[src/rtl/imem_program_loader.sv]
// Boot-time loader: assembles a big-endian byte stream into 32-bit words, writes them to instruction memory,
// and holds the core in reset until the program is in. Optional trailing XOR checksum: define LOADER_CHECKSUM_EN.
module imem_program_loader #(
  parameter int unsigned ADDR_W    = 10,
  parameter int unsigned BASE_ADDR = 0,
  parameter int unsigned MAX_WORDS = 1024
) (
  input  logic              clk,
  input  logic              rst_loader_n,
  input  logic              start,
  input  logic [7:0]        byte_in,
  input  logic              byte_valid,
  output logic              byte_ready,
  output logic              im_we,
  output logic [ADDR_W-1:0] im_waddr,
  output logic [31:0]       im_wdata,
  output logic              cpu_rst,
  output logic              busy,
  output logic              done,
  output logic              error,
  output logic [15:0]       word_count
);

`ifdef LOADER_CHECKSUM_EN
  typedef enum logic [2:0] {
    S_IDLE, S_LEN_HI, S_LEN_LO, S_DATA, S_WRITE, S_DONE, S_ERR, S_CHK
  } state_t;
`else
  typedef enum logic [2:0] {
    S_IDLE, S_LEN_HI, S_LEN_LO, S_DATA, S_WRITE, S_DONE, S_ERR
  } state_t;
`endif

  state_t              state_q, state_d;
  logic [15:0]         len_q, len_d;
  logic [1:0]          byte_cnt_q, byte_cnt_d;
  logic [31:0]         word_q, word_d;
  logic [15:0]         word_count_q, word_count_d;
  logic [ADDR_W-1:0]   im_waddr_q, im_waddr_d;
  logic [31:0]         im_wdata_q, im_wdata_d;
  logic                byte_ready_q, byte_ready_d;
  logic                im_we_q, im_we_d;
  logic                cpu_rst_q, cpu_rst_d;
  logic                busy_q, busy_d;
  logic                done_q, done_d;
  logic                error_q, error_d;
  logic                accept;
  logic [15:0]         len_rx;
  logic [15:0]         count_inc;
`ifdef LOADER_CHECKSUM_EN
  logic [7:0]          chk_q, chk_d;
`endif

  assign accept    = byte_valid & byte_ready_q;
  assign len_rx    = {len_q[15:8], byte_in};
  assign count_inc = (word_count_q == 16'hFFFF) ? word_count_q : word_count_q + 16'd1;

  // Next-state and datapath; handshake/status outputs are derived from the next state below
  always_comb begin
    state_d      = state_q;
    len_d        = len_q;
    byte_cnt_d   = byte_cnt_q;
    word_d       = word_q;
    word_count_d = word_count_q;
    im_waddr_d   = im_waddr_q;
    im_wdata_d   = im_wdata_q;
`ifdef LOADER_CHECKSUM_EN
    chk_d        = chk_q;
`endif
    case (state_q)
      S_IDLE, S_DONE, S_ERR: begin
        if (start) begin
          state_d      = S_LEN_HI;
          len_d        = 16'd0;
          byte_cnt_d   = 2'd0;
          word_count_d = 16'd0;
`ifdef LOADER_CHECKSUM_EN
          chk_d        = 8'd0;
`endif
        end
      end
      S_LEN_HI: begin
        if (accept) begin
          len_d   = {byte_in, 8'h00};
          state_d = S_LEN_LO;
        end
      end
      S_LEN_LO: begin
        if (accept) begin
          len_d      = len_rx;
          byte_cnt_d = 2'd0;
          if (len_rx == 16'd0 || 32'(len_rx) > MAX_WORDS) state_d = S_ERR;
          else                                            state_d = S_DATA;
        end
      end
      S_DATA: begin
        if (accept) begin
          word_d     = {word_q[23:0], byte_in};
          byte_cnt_d = byte_cnt_q + 2'd1;
`ifdef LOADER_CHECKSUM_EN
          chk_d      = chk_q ^ byte_in;
`endif
          if (byte_cnt_q == 2'd3) begin
            state_d    = S_WRITE;
            im_waddr_d = ADDR_W'(BASE_ADDR + 32'(word_count_q));
            im_wdata_d = {word_q[23:0], byte_in};
          end
        end
      end
      S_WRITE: begin
        word_count_d = count_inc;
`ifdef LOADER_CHECKSUM_EN
        state_d = (count_inc == len_q) ? S_CHK : S_DATA;
`else
        state_d = (count_inc == len_q) ? S_DONE : S_DATA;
`endif
      end
`ifdef LOADER_CHECKSUM_EN
      S_CHK: begin
        if (accept) state_d = (byte_in == chk_q) ? S_DONE : S_ERR;
      end
`endif
      default: state_d = S_IDLE;
    endcase

    byte_ready_d = (state_d == S_LEN_HI) || (state_d == S_LEN_LO) || (state_d == S_DATA)
`ifdef LOADER_CHECKSUM_EN
                   || (state_d == S_CHK)
`endif
                   ;
    im_we_d   = (state_d == S_WRITE);
    done_d    = (state_d == S_DONE);
    error_d   = (state_d == S_ERR);
    cpu_rst_d = (state_d != S_DONE);
    busy_d    = (state_d != S_IDLE) && (state_d != S_DONE) && (state_d != S_ERR);
  end

  always_ff @(posedge clk or negedge rst_loader_n) begin
    if (!rst_loader_n) begin
      state_q      <= S_IDLE;
      len_q        <= 16'd0;
      byte_cnt_q   <= 2'd0;
      word_q       <= 32'd0;
      word_count_q <= 16'd0;
      im_waddr_q   <= '0;
      im_wdata_q   <= 32'd0;
      byte_ready_q <= 1'b0;
      im_we_q      <= 1'b0;
      cpu_rst_q    <= 1'b1;
      busy_q       <= 1'b0;
      done_q       <= 1'b0;
      error_q      <= 1'b0;
`ifdef LOADER_CHECKSUM_EN
      chk_q        <= 8'd0;
`endif
    end else begin
      state_q      <= state_d;
      len_q        <= len_d;
      byte_cnt_q   <= byte_cnt_d;
      word_q       <= word_d;
      word_count_q <= word_count_d;
      im_waddr_q   <= im_waddr_d;
      im_wdata_q   <= im_wdata_d;
      byte_ready_q <= byte_ready_d;
      im_we_q      <= im_we_d;
      cpu_rst_q    <= cpu_rst_d;
      busy_q       <= busy_d;
      done_q       <= done_d;
      error_q      <= error_d;
`ifdef LOADER_CHECKSUM_EN
      chk_q        <= chk_d;
`endif
    end
  end

  assign byte_ready = byte_ready_q;
  assign im_we      = im_we_q;
  assign im_waddr   = im_waddr_q;
  assign im_wdata   = im_wdata_q;
  assign cpu_rst    = cpu_rst_q;
  assign busy       = busy_q;
  assign done       = done_q;
  assign error      = error_q;
  assign word_count = word_count_q;

endmodule

[config.mk]
export PLATFORM = asap7
export DESIGN_NAME = imem_program_loader
export DESIGN_NICKNAME = d
export VERILOG_FILES = /design/src/rtl/imem_program_loader.sv
export SDC_FILE = /design/constraint.sdc
export NUM_CORES = 1
export LEC_CHECK = 0
export ABC_AREA = 0
export BUFFER_PORTS_ARGS = -buffer_cell BUFx4_ASAP7_75t_R
export CELL_PAD_IN_SITES_DETAIL_PLACEMENT = 1
export CELL_PAD_IN_SITES_GLOBAL_PLACEMENT = 1
export CORE_ASPECT_RATIO = 0.5
export CORE_UTILIZATION = 35
export CORNER = WC
export CTS_BUF_LIST = BUFx16f_ASAP7_75t_R
export DETAILED_ROUTE_END_ITERATION = 16
export GPL_ROUTABILITY_DRIVEN = 0
export PLACE_DENSITY_LB_ADDON = 0.3
export SYNTH_ARGS = -nofsm -noshare
export SYNTH_HDL_FRONTEND = slang
export SYNTH_SLANG_ARGS = --single-unit
[constraint.sdc]
# times in ps, capacitances in fF
create_clock -name clk -period 690 [get_ports clk]
set_input_delay 69 -clock clk [delete_from_list [all_inputs] [get_ports clk]]
set_output_delay 69 -clock clk [all_outputs]
set_load 0.5 [all_outputs]
==> flow_metrics.tcl, run 1 <==
set metrics [dict create \
    crit_path_max_incr_delay_ps 102 \
    reg2reg_from "word_count[4]$_DFFE_PN0P_" \
    post-place-ws_ps 40.7 \
    drc 0 \
    dieArea_sq_um 314 \
    drt_first_pass_iters 4 \
    hold_path.class "in -> async" \
    synthXorXnorAreaFrac_pct 3.19 \
    hold_viol_final 0 \
    endpoint_kind "flip-flop" \
    cp_max_fo 5 \
    fp.dieH_um 13.0 \
    post-cts-setup-buffers 0 \
    yosysWarnings 1 \
    finClkSkew_ps 6.79 \
    synth_common_cells "DFFASRHQNx1 (109), INVx1 (81), OA21x2 (58)" \
    grt.busiest_layer "M2" \
    cts_root_buffer "BUFx16f" \
    synthSimpleGateAreaFrac_pct 20.2 \
    first_iter_violations 114 \
    fillers 1490 \
    start_kind "flip-flop" \
    cpMostUsedCell "OR5x1" \
    grt_pass1_wl_um 3010 \
    fmax_ghz 1.51 \
    synthAdderAreaFrac_pct 0 \
    grt_overflow_total 0 \
    dp_hpwl_um 1400 \
    setup_viol 0 \
    power_leakage_uw 1.22 \
    rows 40 \
    grt_pass1_vias 5701 \
    grt_max_degree 68 \
    gr-usage-m2_pct 17.9 \
    ys_types 33 \
    maxCapViolCount 0 \
    slowest_stage "OR5x1" \
    place_inst 841 \
    crit_arrival_ps 699 \
    tightest_slew_ps 236 \
    status "finished, final reports clean" \
    ant_nets 0 \
    initial_core_util_pct 35.9 \
    synth-seq-cells 109 \
    synth_most_common_cell "DFFASRHQNx1" \
    wl_m3_um 884 \
    cts_max_level 3 \
    synthesis.area_sq_um 85.5 \
    finalWirelength_um 1890 \
    clk_latency_ps 70 \
    cts_tree "done" \
    min_period_over_period_pct 95.8 \
    grt_usage_pct 7.59 \
    drive_above_1_share_pct 31.2 \
    fin_nets 784 \
    power.density_nw_per_um2 5950 \
    period_minus_slack_ps 661 \
    clk_path_buf_depth 2 \
    multi_input_area_sq_um 36.9 \
    placed_area_sq_um 98.7 \
    grt_use_m3_pct 15.1 \
    synth_comb_area_leader "simple AND/OR/NAND/NOR gates" \
    crit_chain "OR5x1 > BUFx2 > OR3x1 > AOI22x1 > XNOR2x2 > OR5x1 > OR4x1 > OA21x2 > INVx2 > AND2x2" \
    syn_to_final_growth_pct 19.9 \
    post_drt_wl_per_cell_um 2.21 \
    synth_area_leaders "DFFASRHQNx1 (48%), OA21x2 (6.9%), NAND2x1 (5.5%), INVx1 (4.1%), AO21x1 (4.0%)" \
    drv_slew 0 \
    n_antenna_cell 0 \
    cts_sinks 109 \
    vias 5998 \
    numCtsBuffers 9 \
    wl_m2_um 803 \
    synth_top_area_share_pct 48.4 \
    yosysSeqAreaShare_pct 48.4 \
    synth_cells 597 \
    synth_largest_area_cell "DFFASRHQNx1" \
    synth_async_sr_flop_share_pct 100 \
    critPathKind "reg -> reg" \
    core_sq_um 238 \
    ctsHoldBuffers 0 \
    crit_start "word_count[4]$_DFFE_PN0P_" \
    synth-compound-area-share_pct 19.9 \
    clk_pin_slew_ps 20 \
    slew_headroom_pct 26.1 \
    syn_avg_cell_area_sq_um 0.143 \
    vdd_ir_drop_max_uv 2450 \
    io_pins 76 \
    die_w_um 24.1 \
    ctsResizeCount 0 \
    register_area_sq_um 41.3 \
    synth_flop_cell "DFFASRHQNx1" \
    rsz0062_at_grt "false" \
    setup_ws_ps 28.8 \
    port_buffers 75 \
    grt_use_m4_pct 2.08 \
    finalInstanceArea_sq_um 102 \
    layout.cells.non_filler 856 \
    required_ps 728 \
    vias_per_cell 7.01 \
    holdWs_ps 22.5 \
    reg2reg_slack_ps 29 \
    worst_r2r_path_depth 10 \
    wl_m4_um 132 \
    tns_ps 0 \
    reg2reg_to "error$_DFF_PN0_" \
]
area by class of cell:
type                            instances  area share [%]
Clock buffer                            9            2.82
Clock inverter                          6           0.882
Inverter                               82            3.54
Multi-Input combinational cell        361            36.1
Sequential cell                       109            40.3
Tap cell                               80            2.28
Tie cell                              109            4.65
Timing Repair Buffer                  100            9.45
flip-flops by register name (all words and copies together), names as in the netlist:
register / count
busy: 1
byte_cnt_q: 2
byte_ready: 1
cpu_rst: 1
done: 1
error: 1
im_waddr: 10
im_wdata: 32
im_we: 1
len_q: 16
state_q: 3
word_count: 16
word_q: 24
metal layers:
| layer | share of wire [%] | vias up |
|---|---|---|
| M1 | - | 2206 |
| M2 | 43 | 3411 |
| M3 | 47 | 300 |
| M4 | 7.0 | 81 |
| M5 | 3.7 | 0 |
| M6 | 0 | 0 |
| M7 | 0 | - |
cell usage in the layout, fill, tap and decap left out, drive strengths merged, types with 13 or more instances in the layout:
cell,netlist,layout
OR4,16,16
TIEHI,1,109
OR3,14,14
AO21,39,39
DFFASRHQN,109,109
AOI21,23,23
OA211,13,13
AND2,27,27
AND3,28,28
BUF,44,109
NOR2,21,21
INV,82,86
OA21,58,58
NAND2,54,54
worst max-delay path by stage:
stage	end	slack, ps	depth (start not counted)
floorplan	error$_DFF_PN0_	23	11
global placement	error$_DFF_PN0_	44	10
detailed placement	error$_DFF_PN0_	41	10
CTS	error$_DFF_PN0_	32	10
global route	error$_DFF_PN0_	17	10
finish	error$_DFF_PN0_	29	10
critical path: cells and delay by family (launching register included):
family,cells,cell delay (ps)
AO/OA/AOI/OAI,2,86
XOR/XNOR,1,63
flip-flops,1,92
buffers and inverters,2,70
AND/OR/NAND/NOR,5,318
through the flow:
step	total power [uW]	utilization [%]
detailed placement	481	41.5
floorplan	421	-
global route	635	43.1
finish	610	43.1
global placement	478	41.5
CTS	613	43.1
power by group:
group / total, uW / internal, uW / switching, uW
sequential: 234 / 195 / 37.9
clock: 131 / 73.3 / 57.9
combinational: 245 / 136 / 108
logic make-up after synthesis:
kind of cell,count (synthesis)
buf+inv,126
simple gates,186
flops,109
xor+xnor,17
compound gates,158
other cells,1
(Power assumes the default switching activity.)
==> run 2: changes to the inputs <==
- CELL_PAD_IN_SITES_DETAIL_PLACEMENT: 1 -> default
- CELL_PAD_IN_SITES_GLOBAL_PLACEMENT: 1 -> default
==> run 2 against run 1 <==
Clock power barely moved. Cell area fell by 0.27%. Die area did not move. Combinational power barely moved. Global-route usage fell by 0.68 points. Count of clock-buffer cells in the layout did not move. Non-clock buffer count rose by 1. Sequential share of layout area rose by 0.11 points. Clock skew fell by 1.1 ps. Core utilization fell by 0.12 points. Power fell by 0.18%. Critical path type unchanged. Critical endpoint unchanged. Largest cell class unchanged.
==> flow_metrics.tcl, run 2 (synthesis results as in run 1) <==
set metrics [dict create \
    path_buf_inv 1 \
    grt_pass1_vias 5334 \
    critPathKind "reg -> reg" \
    drive_above_1_share_pct 31.4 \
    finalPower_uw 609 \
    vdd_ir_drop_max_uv 3280 \
    syn_to_final_growth_pct 19.6 \
    rsz0062_at_grt "false" \
    power.density_nw_per_um2 5950 \
    drt_first_pass_iters 4 \
    required_ps 727 \
    post-cts-setup-buffers 0 \
    cts_sinks 109 \
    largest_reg_flops 32 \
    hold_viol_final 0 \
    fin_nets 785 \
    clk_latency_ps 69 \
    post-place-ws_ps 33.2 \
    slowest_stage "DFFASRHQNx1" \
    ctsHoldBuffers 0 \
    io_pins 76 \
    maxCapViolCount 0 \
    cts_tree "done" \
    place_inst 842 \
    ctsResizeCount 0 \
    worst_r2r_path_depth 9 \
    cp_top_family "simple AND/OR/NAND/NOR gates" \
    finalWirelength_um 1740 \
    first_iter_violations 111 \
    dieArea_sq_um 314 \
    grt_overflow_total 0 \
    setup_viol 0 \
    power_leakage_uw 1.22 \
    die_w_um 24.1 \
    fp.dieH_um 13.0 \
    grt_pass1_wl_um 2750 \
    vias_per_cell 6.82 \
    setup_ws_ps 23.9 \
    cts_root_buffer "BUFx16f" \
    reg2reg_to "error$_DFF_PN0_" \
    clk_pin_slew_ps 20 \
    drc 0 \
    port_buffers 75 \
    numCtsBuffers 9 \
    reg2reg_from "word_count[4]$_DFFE_PN0P_" \
    slew_headroom_pct 23.7 \
    clk_path_buf_depth 2 \
    core_sq_um 238 \
    dp_hpwl_um 1300 \
    grt_max_degree 70 \
    endpoint_kind "flip-flop" \
    ant_nets 0 \
    cts_max_level 3 \
    cp_max_fo 9 \
    min_period_over_period_pct 96.5 \
    initial_core_util_pct 35.9 \
    vias 5855 \
    hold_path.class "in -> async" \
    layout.cells.non_filler 858 \
    status "finished, final reports clean" \
    fmax_ghz 1.50 \
    n_antenna_cell 0 \
    period_minus_slack_ps 666 \
    crit_chain "OR5x1 > NOR3x1 > OA211x2 > OR5x1 > OR5x1 > OR4x1 > OA21x2 > INVx2 > AND2x2" \
    layout_common_cells "DFFASRHQNx1 (109), TIEHIx1 (109), INVx1 (81)" \
    grt_usage_pct 6.91 \
    reg2reg_slack_ps 24 \
    tns_ps 0 \
    finClkSkew_ps 5.66 \
    start_kind "flip-flop" \
    post_drt_wl_per_cell_um 2.03 \
    crit_path_max_incr_delay_ps 86 \
    cpMostUsedCell "OR5x1" \
    fillers 1206 \
    holdWs_ps 28.5 \
    tightest_slew_ps 244 \
    crit_arrival_ps 703 \
    drv_slew 0 \
    rows 40 \
]
[run 2: changes by cell type in the layout (fill, tap and decap cells not counted), sizes merged]
cell     previous run  this run
INV                86        89
BUF               109       110
CKINVDC             2         0
[run 2: how the worst max path moves through the flow]
stage / startpoint / endpoint / slack [ps] / cells after the start
4_1_cts: word_count[4]$_DFFE_PN0P_ / error$_DFF_PN0_ / 26 / 9
3_5_place_dp: word_count[4]$_DFFE_PN0P_ / error$_DFF_PN0_ / 33 / 9
3_3_place_gp: word_count[4]$_DFFE_PN0P_ / error$_DFF_PN0_ / 35 / 9
6_report: word_count[4]$_DFFE_PN0P_ / error$_DFF_PN0_ / 24 / 9
2_1_floorplan: word_count[4]$_DFFE_PN0P_ / error$_DFF_PN0_ / 23 / 11
5_1_grt: word_count[4]$_DFFE_PN0P_ / error$_DFF_PN0_ / 8 / 9
[run 2: layout make-up]
class	count	area, sq um	share of cell area (%)
Inverter	82	3.63	3.55
Multi-Input combinational cell	361	36.9	36.2
Tap cell	80	2.33	2.28
Tie cell	109	4.77	4.67
Timing Repair Buffer	101	9.70	9.49
Clock inverter	7	0.612	0.599
Sequential cell	109	41.3	40.4
Clock buffer	9	2.89	2.82
[run 2: power breakdown]
part           internal, uW  total (uW)  switching, uW
Clock                  74.2         133           58.4
Combinational           136         243            106
Sequential              195         233           36.9
Total                   406         609            202
[run 2: worst register-to-register path, stage by stage, from the launching register on]
cell and delay [ps]:
DFFASRHQNx1 86, OR5x1 83, NOR3x1 82, OA211x2 83, OR5x1 72, OR5x1 64
OR4x1 68, OA21x2 53, INVx2 16, AND2x2 29
[run 2: stage by stage]
step                      area (sq um)  utilization [%]
after global routing               102             42.9
final                              102             42.9
after global placement            98.7             41.5
after floorplan                   90.2                -
after detailed placement          98.7             41.5
after CTS                          102             42.9
[run 2: per-layer routing]
layer | routed length (um) | global-route usage [%]
M5 | 66 | 2.13
M3 | 839 | 13.6
M7 | 0 | 0
M4 | 108 | 1.90
M6 | 0 | 0
M2 | 725 | 16.2
==> run 3: changes to the inputs <==
==> constraint.sdc (replaced) <==
# times in ps, capacitances in fF
create_clock -name clk -period 690 [get_ports clk]
set_input_delay 138 -clock clk [delete_from_list [all_inputs] [get_ports clk]]
set_output_delay 138 -clock clk [all_outputs]
set_load 0.5 [all_outputs]
==> run 3 against run 2 <==
Sequential share of layout area is essentially flat. Clock skew is 0.27 ps higher. Largest cell class unchanged. Cell area barely moved. Critical endpoint unchanged. Combinational power barely moved. Die area unchanged. Fmax shrank 0.66%. Critical path type unchanged. Count of clock-buffer cells in the layout is the same.
==> flow_metrics.tcl, run 3 (synthesis results as in run 1) <==
set metrics [dict create \
    crit_chain "OR5x1 > NOR3x1 > OA211x2 > OR5x1 > OR5x1 > OR4x1 > OA21x2 > INVx2 > AND2x2" \
    post-place-ws_ps 30.8 \
    maxCapViolCount 0 \
    ant_nets 0 \
    n_antenna_cell 0 \
    fin_nets 785 \
    ctsResizeCount 0 \
    hold_path.class "reg -> reg" \
    setup_viol 0 \
    period_minus_slack_ps 671 \
    holdWs_ps 86.3 \
    finClkSkew_ps 5.93 \
    fmax_ghz 1.49 \
    io_pins 76 \
    syn_to_final_growth_pct 19.6 \
    ctsHoldBuffers 0 \
    grt_pass1_vias 5400 \
    cp_top_family "simple AND/OR/NAND/NOR gates" \
    slew_headroom_pct 25.1 \
    first_iter_violations 92 \
    power.density_nw_per_um2 5970 \
    dieArea_sq_um 314 \
    grt_max_degree 70 \
    post-cts-setup-buffers 0 \
    cp_max_fo 9 \
    clk_pin_slew_ps 19 \
    clk_path_buf_depth 2 \
    grt_pass1_wl_um 2770 \
    drive_above_1_share_pct 31.4 \
    path_buf_inv 1 \
    drv_slew 0 \
    slowest_stage "DFFASRHQNx1" \
    setup_ws_ps 19.5 \
    crit_arrival_ps 707 \
    status "finished, final reports clean" \
    cts_tree "done" \
    largest_reg_flops 32 \
    cts_sinks 109 \
    vias_per_cell 6.91 \
    min_period_over_period_pct 97.2 \
    finalWirelength_um 1770 \
    dp_hpwl_um 1300 \
    finalPower_uw 610 \
    power_leakage_uw 1.22 \
    grt_overflow_total 0 \
    layout_common_cells "DFFASRHQNx1 (109), TIEHIx1 (109), INVx1 (81)" \
    cts_root_buffer "BUFx16f" \
    critPathKind "reg -> reg" \
    crit_path_max_incr_delay_ps 85 \
    drt_first_pass_iters 4 \
    vias 5931 \
    cpMostUsedCell "OR5x1" \
    die_w_um 24.1 \
    vdd_ir_drop_max_uv 3800 \
    port_buffers 75 \
    fp.dieH_um 13.0 \
    rows 40 \
    clk_latency_ps 69 \
    rsz0062_at_grt "false" \
    required_ps 726 \
    cts_max_level 3 \
    start_kind "flip-flop" \
    tns_ps 0 \
    tightest_slew_ps 240 \
    core_sq_um 238 \
    numCtsBuffers 9 \
    drc 0 \
    hold_viol_final 0 \
    initial_core_util_pct 35.9 \
    endpoint_kind "flip-flop" \
    post_drt_wl_per_cell_um 2.06 \
    grt_usage_pct 6.99 \
]
-- run 3: changes by cell type in the layout (fill, tap and decap cells not counted) --
cell,change
INVx3,-2
INVx4,+1
INVx2,+1
BUFx5,+1
BUFx3,-1
-- run 3: through the flow --
step / instances / cell area (sq um) / util, %
6_report: 858 / 102 / 43.0
5_1_grt: 858 / 102 / 43.0
4_1_cts: 858 / 102 / 43.0
3_5_place_dp: 842 / 98.7 / 41.5
3_3_place_gp: 842 / 98.7 / 41.5
2_1_floorplan: 705 / 90.2 / -
-- run 3: worst reg2reg max path: cells and delay by family, from the launching register on --
| family | cells | stage delay (ps) |
|---|---|---|
| simple gates | 6 | 400 |
| compound gates | 2 | 136 |
| flops | 1 | 85 |
| buf+inv | 1 | 17 |
-- run 3: final cells by class --
type / count / area (sq um)
Fill cell: 1217 / 136
Sequential cell: 109 / 41.3
Multi-Input combinational cell: 361 / 36.9
Timing Repair Buffer: 101 / 9.72
Tie cell: 109 / 4.77
Inverter: 82 / 3.63
Clock buffer: 9 / 2.89
Tap cell: 80 / 2.33
Clock inverter: 7 / 0.612
-- run 3: power breakdown --
part	total (uW)	internal [uW]	switching, uW
Sequential	233	195	37.3
Combinational	244	136	107
Clock	133	74.2	59.0
Total	610	406	203
-- run 3: final timing paths --
check,start,endpoint,slack (ps),cells after the start
min reg2reg,word_q[21]$_DFFE_PN0P_,word_q[21]$_DFFE_PN0P_,86,1
min,word_q[21]$_DFFE_PN0P_,word_q[21]$_DFFE_PN0P_,86,1
max reg2reg,word_count[4]$_DFFE_PN0P_,error$_DFF_PN0_,19,9
max in group asynchronous,rst_loader_n,im_wdata[1]$_DFFE_PN0P_,390,2
min in group asynchronous,rst_loader_n,word_count[9]$_DFFE_PN0P_,99,1
max,word_count[4]$_DFFE_PN0P_,error$_DFF_PN0_,19,9
-- run 3: per-layer routing --
| layer | wire length [um] | vias to the layer above | track usage [%] |
|---|---|---|---|
| M3 | 839 | 284 | 13.4 |
| M1 | - | 2209 | - |
| M4 | 113 | 76 | 1.96 |
| M2 | 746 | 3362 | 16.8 |
| M7 | 0 | - | 0 |
| M6 | 0 | 0 | 0 |
| M5 | 72 | 0 | 2.17 |
